==> src/rtl/hazard_ctrl_pkg.sv <==
// Shared types and constants for the hazard controller and its mult/div timer.
package hazard_pkg;

    typedef enum logic {
        MD_IDLE = 1'b0,
        MD_BUSY = 1'b1
    } md_state_t;

    localparam logic [4:0] REG_ZERO = 5'd0;
    localparam int MD_CNT_W = 8;

endpackage

==> src/rtl/hazard_ctrl_md_busy_timer.sv <==
// Mult/div occupancy timer: counts down MD_LATENCY busy cycles from each accepted start.
module md_busy_timer
    import hazard_pkg::*;
#(
    parameter int unsigned MD_LATENCY = 32
) (
    input  logic clk,
    input  logic rst_n,
    input  logic accept,
    output logic md_busy,
    output logic md_done
);

    localparam logic [MD_CNT_W-1:0] LOAD_VAL = MD_CNT_W'(MD_LATENCY);
    localparam logic [MD_CNT_W-1:0] ONE      = MD_CNT_W'(1);

    md_state_t state;
    logic [MD_CNT_W-1:0] md_cnt;

    // Starts are only honoured from idle; the controller's stall logic keeps them out while busy.
    always_ff @(posedge clk) begin
        if (!rst_n) begin
            state  <= MD_IDLE;
            md_cnt <= '0;
        end else begin
            case (state)
                MD_IDLE: begin
                    if (accept) begin
                        state  <= MD_BUSY;
                        md_cnt <= LOAD_VAL;
                    end
                end
                MD_BUSY: begin
                    md_cnt <= md_cnt - ONE;
                    if (md_cnt == ONE) begin
                        state <= MD_IDLE;
                    end
                end
                default: begin
                    state  <= MD_IDLE;
                    md_cnt <= '0;
                end
            endcase
        end
    end

    assign md_busy = rst_n & (md_cnt != '0);
    assign md_done = rst_n & (md_cnt == ONE);

endmodule

==> src/rtl/hazard_ctrl.sv <==
// Pipeline hazard controller: load-use and mult/div stalls, taken-branch flushes,
// and a saturating count of stall cycles.
module hazard_ctrl
    import hazard_pkg::*;
#(
    parameter int unsigned MD_LATENCY = 32,
    parameter int unsigned CNT_W      = 32
) (
    input  logic             clk,
    input  logic             rst_n,
    input  logic [4:0]       id_rs,
    input  logic [4:0]       id_rt,
    input  logic             id_use_rs,
    input  logic             id_use_rt,
    input  logic             id_md_start,
    input  logic             id_md_use,
    input  logic             ex_mem_read,
    input  logic [4:0]       ex_wr_reg,
    input  logic             ex_branch_taken,
    output logic             pc_en,
    output logic             ifid_en,
    output logic             ifid_flush,
    output logic             idex_flush,
    output logic             md_busy,
    output logic             md_done,
    output logic [CNT_W-1:0] stall_cnt
);

    logic load_use;
    logic md_stall;
    logic stall;
    logic accept;

    assign load_use = ex_mem_read & (ex_wr_reg != REG_ZERO) &
                      ((id_use_rs & (id_rs == ex_wr_reg)) |
                       (id_use_rt & (id_rt == ex_wr_reg)));
    assign md_stall = md_busy & (id_md_start | id_md_use);
    assign stall    = md_stall | load_use;

    // A flushed ID instruction is discarded, so it must not launch a mult/div.
    assign accept   = rst_n & id_md_start & ~stall & ~ex_branch_taken;

    md_busy_timer #(
        .MD_LATENCY(MD_LATENCY)
    ) u_md_timer (
        .clk    (clk),
        .rst_n  (rst_n),
        .accept (accept),
        .md_busy(md_busy),
        .md_done(md_done)
    );

    always_comb begin
        pc_en      = 1'b1;
        ifid_en    = 1'b1;
        ifid_flush = 1'b0;
        idex_flush = 1'b0;
        if (!rst_n) begin
            pc_en      = 1'b0;
            ifid_en    = 1'b0;
            ifid_flush = 1'b1;
            idex_flush = 1'b1;
        end else if (ex_branch_taken) begin
            ifid_flush = 1'b1;
            idex_flush = 1'b1;
        end else if (stall) begin
            pc_en      = 1'b0;
            ifid_en    = 1'b0;
            idex_flush = 1'b1;
        end
    end

    always_ff @(posedge clk) begin
        if (!rst_n) begin
            stall_cnt <= '0;
        end else if (stall && !ex_branch_taken && (stall_cnt != '1)) begin
            stall_cnt <= stall_cnt + 1'b1;
        end
    end

endmodule

==> config.mk <==
export PLATFORM = asap7
export DESIGN_NAME = hazard_ctrl
export DESIGN_NICKNAME = d
export VERILOG_FILES = /design/src/rtl/hazard_ctrl_pkg.sv /design/src/rtl/hazard_ctrl_md_busy_timer.sv /design/src/rtl/hazard_ctrl.sv
export SDC_FILE = /design/constraint.sdc
export NUM_CORES = 1
export LEC_CHECK = 0
export ABC_AREA = 1
export CAP_MARGIN = 0
export CORE_MARGIN = 1
export CORE_UTILIZATION = 25
export CORNER = TC
export DETAILED_ROUTE_END_ITERATION = 12
export DONT_BUFFER_PORTS = 1
export GPL_ROUTABILITY_DRIVEN = 0
export SLEW_MARGIN = 20
export SYNTH_ARGS = -nofsm -noshare
export SYNTH_HDL_FRONTEND = slang
export SYNTH_SLANG_ARGS = --single-unit
==> constraint.sdc <==
# times in ps, capacitances in fF
create_clock -name clk -period 440 [get_ports clk]
set_input_delay 66 -clock clk [delete_from_list [all_inputs] [get_ports clk]]
set_output_delay 66 -clock clk [all_outputs]
set_load 0.5 [all_outputs]
==> impl_metrics.csv <==
group,metric,value,unit
sta,max_freq,2810,MHz
global_route,track_usage,4.66,%
cts,cts_tree,"done",
synthesis,syn_nets,422,
sta,timing.final.ws_setup,84.2,ps
power_and_ir_drop,clock_power_share,34.5,%
critical_path,crit_type,"reg2reg",
cts,cts_max_level,2,
synthesis,yosysSeqAreaShare,25.2,%
hold_path,hold_start,"rst_n",
critical_path,cp.required,487,ps
cts,path_clk_slew,27,ps
global_route,grt_pass1_wl,1470,µm
sta,fin_crit_sh,80.9,%
critical_path,crit_path_top_delay_cell,"DFFHQNx1",
critical_path,rr_worst_depth,10,
power_and_ir_drop,p_sw_share,28.7,%
run_status,status,"finished clean",
route,wl_m2,339,µm
cells_and_area,diodes,0,
route,antenna_left,0,
route,drt-pass1-iter-count,4,
synthesis,syn-cell-area,47.5,µm²
floorplan,start_util,25.7,%
route,wl,913,µm
route,wl_per_cell,1.83,µm
floorplan,placementRows,50,
sta,slew-limit-headroom,57.7,%
sta,rsz0062_at_grt,"false",
route,drcViolationCount,0,
floorplan,design.core.area,185,µm²
placement,pre_cts_slack,86.0,ps
route,wl_m4,105,µm
cts,cts_setup_buffers,0,
global_route,overflow,0,
sta,skew,4.05,ps
synthesis,syn_avg_cell_area,0.119,µm²
floorplan,die_area,249,µm²
sta,hold_viol,0,
synthesis,synth_top_cell_area_share,25.2,%
cells_and_area,fin_util,27.4,%
global_route,grt_max_degree,33,
power_and_ir_drop,p_switching,0.0732,mW
floorplan,die_w,15.8,µm
route,vias,3010,
route,m3_length,442,µm
floorplan,die_h,15.8,µm
hold_path,hold-path-endpoint,"u_md_timer.md_cnt[7]",
critical_path,crit_chain,"NOR2x1, AND3x4, AND3x1, NAND2x1, NOR2x2, INVx2, NAND2x2, BUFx6f, NOR2x1, NOR2x1",
synthesis,synth_cell_types,29,
cts,cts_buffers,5,
global_route,grt_pass1_vias,3055,
synthesis,yosys.area.top_type,"DFFHQNx1",
critical_path,crit_fanout,22,
cells_and_area,stdcell_count,500,
placement,hpwl,738,µm
critical_path,reg2reg_slack,84,ps
critical_path,slowest_delay,71,ps
critical_path,r2r-end,"stall_cnt[7]",
cts,cts.sinks,41,
power_and_ir_drop,pwr-share-comb,19.0,%
cells_and_area,final_nets,422,
cts,clock_latency,58,ps
critical_path,worstPathArrival,403,ps
route,dr.first_iter.drc_count,43,
critical_path,startpoint_type,"register",
hold_path,hold_class,"in2reg",
sta,setup_viol_count_final,0,
critical_path,timing.critical_path.mode_cell,"NOR2x1",
critical_path,critical_path.endpoint_type,"register",
sta,min_period,356,ps
placement,port-buffer-count,0,
placement,dp_cells,492,
sta,finalMaxSlewViolations,0,
cells_and_area,fill_cells,842,
cts,root_buffer,"BUFx4",
critical_path,timing.rr.start,"stall_cnt[22]",
synthesis,synth_cells,399,
hold_path,holdPathStages,2,
power_and_ir_drop,peakVddDrop,1450,µV
power_and_ir_drop,pwr-share-seq,46.5,%
job,max_cap_viol_count,0,
power_and_ir_drop,internal_power,0.182,mW
route,vias_per_cell,6.02,
floorplan,ios,61,
cells_and_area,drive_above_1_share,23.0,%
synthesis,synth-seq-cells,41,
synthesis,yosys_warnings,1,
cts,cts.path.max_buffers,2,
sta,finalSetupTns,0,ps
power_and_ir_drop,p_leak,42.6,nW
sta,worst_pin_slew,135,ps
synthesis,synthTopCellsByArea,"DFFHQNx1 (25%), NAND2x1 (12%), AOI21x1 (9.6%)",
cts,cts_resized,0,
power_and_ir_drop,power.density,5020,nW/µm²
cts,ctsHoldBuffers,0,
cells_and_area,syn_to_final_growth,6.94,%
-- area by class of cell --
class / count / area (µm²) / share of cell area (%)
clock inverter: 1 / 0.0729 / 0.144
multi-input combinational: 286 / 31.4 / 61.9
inverter: 61 / 2.95 / 5.80
timing repair buffer: 4 / 0.408 / 0.804
clock buffer: 7 / 1.06 / 2.10
tap: 100 / 2.92 / 5.74
sequential: 41 / 12.0 / 23.5
-- flip-flops by register name (all words and copies together), names as in the netlist --
| signal | cells |
|---|---|
| stall_cnt | 32 |
| u_md_timer.md_cnt | 8 |
| u_md_timer.state | 1 |
-- cells in the mapped netlist, drive strengths merged --
| cell type | instances |
|---|---|
| OR4 | 1 |
| NAND3 | 11 |
| INV | 61 |
| OAI21 | 16 |
| OAI22 | 1 |
| NOR3 | 5 |
| AND4 | 3 |
| NOR2 | 54 |
| NAND2 | 77 |
| XOR2 | 19 |
| AND3 | 20 |
| XNOR2 | 8 |
| OR3 | 3 |
| AOI211 | 1 |
| BUF | 11 |
| AO21 | 7 |
| DFFHQN | 41 |
| AND2 | 12 |
| OA21 | 8 |
| AOI22 | 1 |
| AOI21 | 39 |
-- routing by layer --
metal	part of all wire, %	track usage (%)
M5	2.7	1.22
M3	48	9.66
M4	12	2.51
M7	0	0
M2	37	9.26
M6	0	0
-- how the worst max path moves through the flow --
stage                    startpoint             to  slack (ps)
2_1_floorplan          stall_cnt[0]  stall_cnt[27]         122
3_3_place_gp          stall_cnt[22]   stall_cnt[7]          90
3_5_place_dp          stall_cnt[22]   stall_cnt[7]          86
4_1_cts               stall_cnt[22]   stall_cnt[3]          86
5_1_grt        u_md_timer.md_cnt[5]        ifid_en          73
6_report              stall_cnt[22]   stall_cnt[7]          84
-- metrics by stage --
| stage | instance area [µm²] | power [mW] | hold WS (ps) |
|---|---|---|---|
| after floorplan | 47.5 | 0.171 | 52.1 |
| after global placement | 49.7 | 0.172 | 54.4 |
| after detailed placement | 49.7 | 0.172 | 54.4 |
| after CTS | 50.8 | 0.257 | 3.59 |
| after global routing | 50.8 | 0.264 | 3.76 |
| final | 50.8 | 0.255 | 5.33 |
-- power groups by stage --
stage / clock, mW / combinational, mW / sequential, mW
after floorplan: 0 / 0.0475 / 0.123
final: 0.0880 / 0.0486 / 0.119
after detailed placement: 0 / 0.0490 / 0.123
after global placement: 0 / 0.0486 / 0.123
after global routing: 0.0935 / 0.0513 / 0.119
after CTS: 0.0893 / 0.0491 / 0.119
-- logic make-up (layout without fill, tap and decap cells) --
family,Yosys count,after routing,share of synthesized area [%]
AOI/OAI and AO/OA,73,73,17.5
xor gates and xnor gates,27,27,9.12
and+or+nand+nor,186,186,39.6
DFF,41,41,25.2
buffers and inverters,72,73,8.66
-- placed cells by master, fill, tap and decap left out, types with 7 or more instances in the layout --
| cell type | netlist | layout |
|---|---|---|
| AOI21x1 | 39 | 39 |
| XNOR2x2 | 8 | 8 |
| NAND2x1 | 64 | 64 |
| NAND2x2 | 13 | 13 |
| INVx1 | 47 | 46 |
| AND2x2 | 10 | 10 |
| NAND3x1 | 10 | 10 |
| OAI21x1 | 16 | 16 |
| INVx2 | 10 | 11 |
| OA21x2 | 8 | 8 |
| DFFHQNx1 | 41 | 41 |
| AO21x1 | 7 | 7 |
| NOR2x1 | 51 | 51 |
| AND3x1 | 19 | 19 |
| XOR2x2 | 19 | 19 |
-- worst max-delay path, delay by kind of cell, from the launching register on --
kind | cells | cell delay [ps]
simple gates | 8 | 201
flops | 1 | 71
buf+inv | 2 | 63
Note: power is estimated with default switching activity, not from simulation.
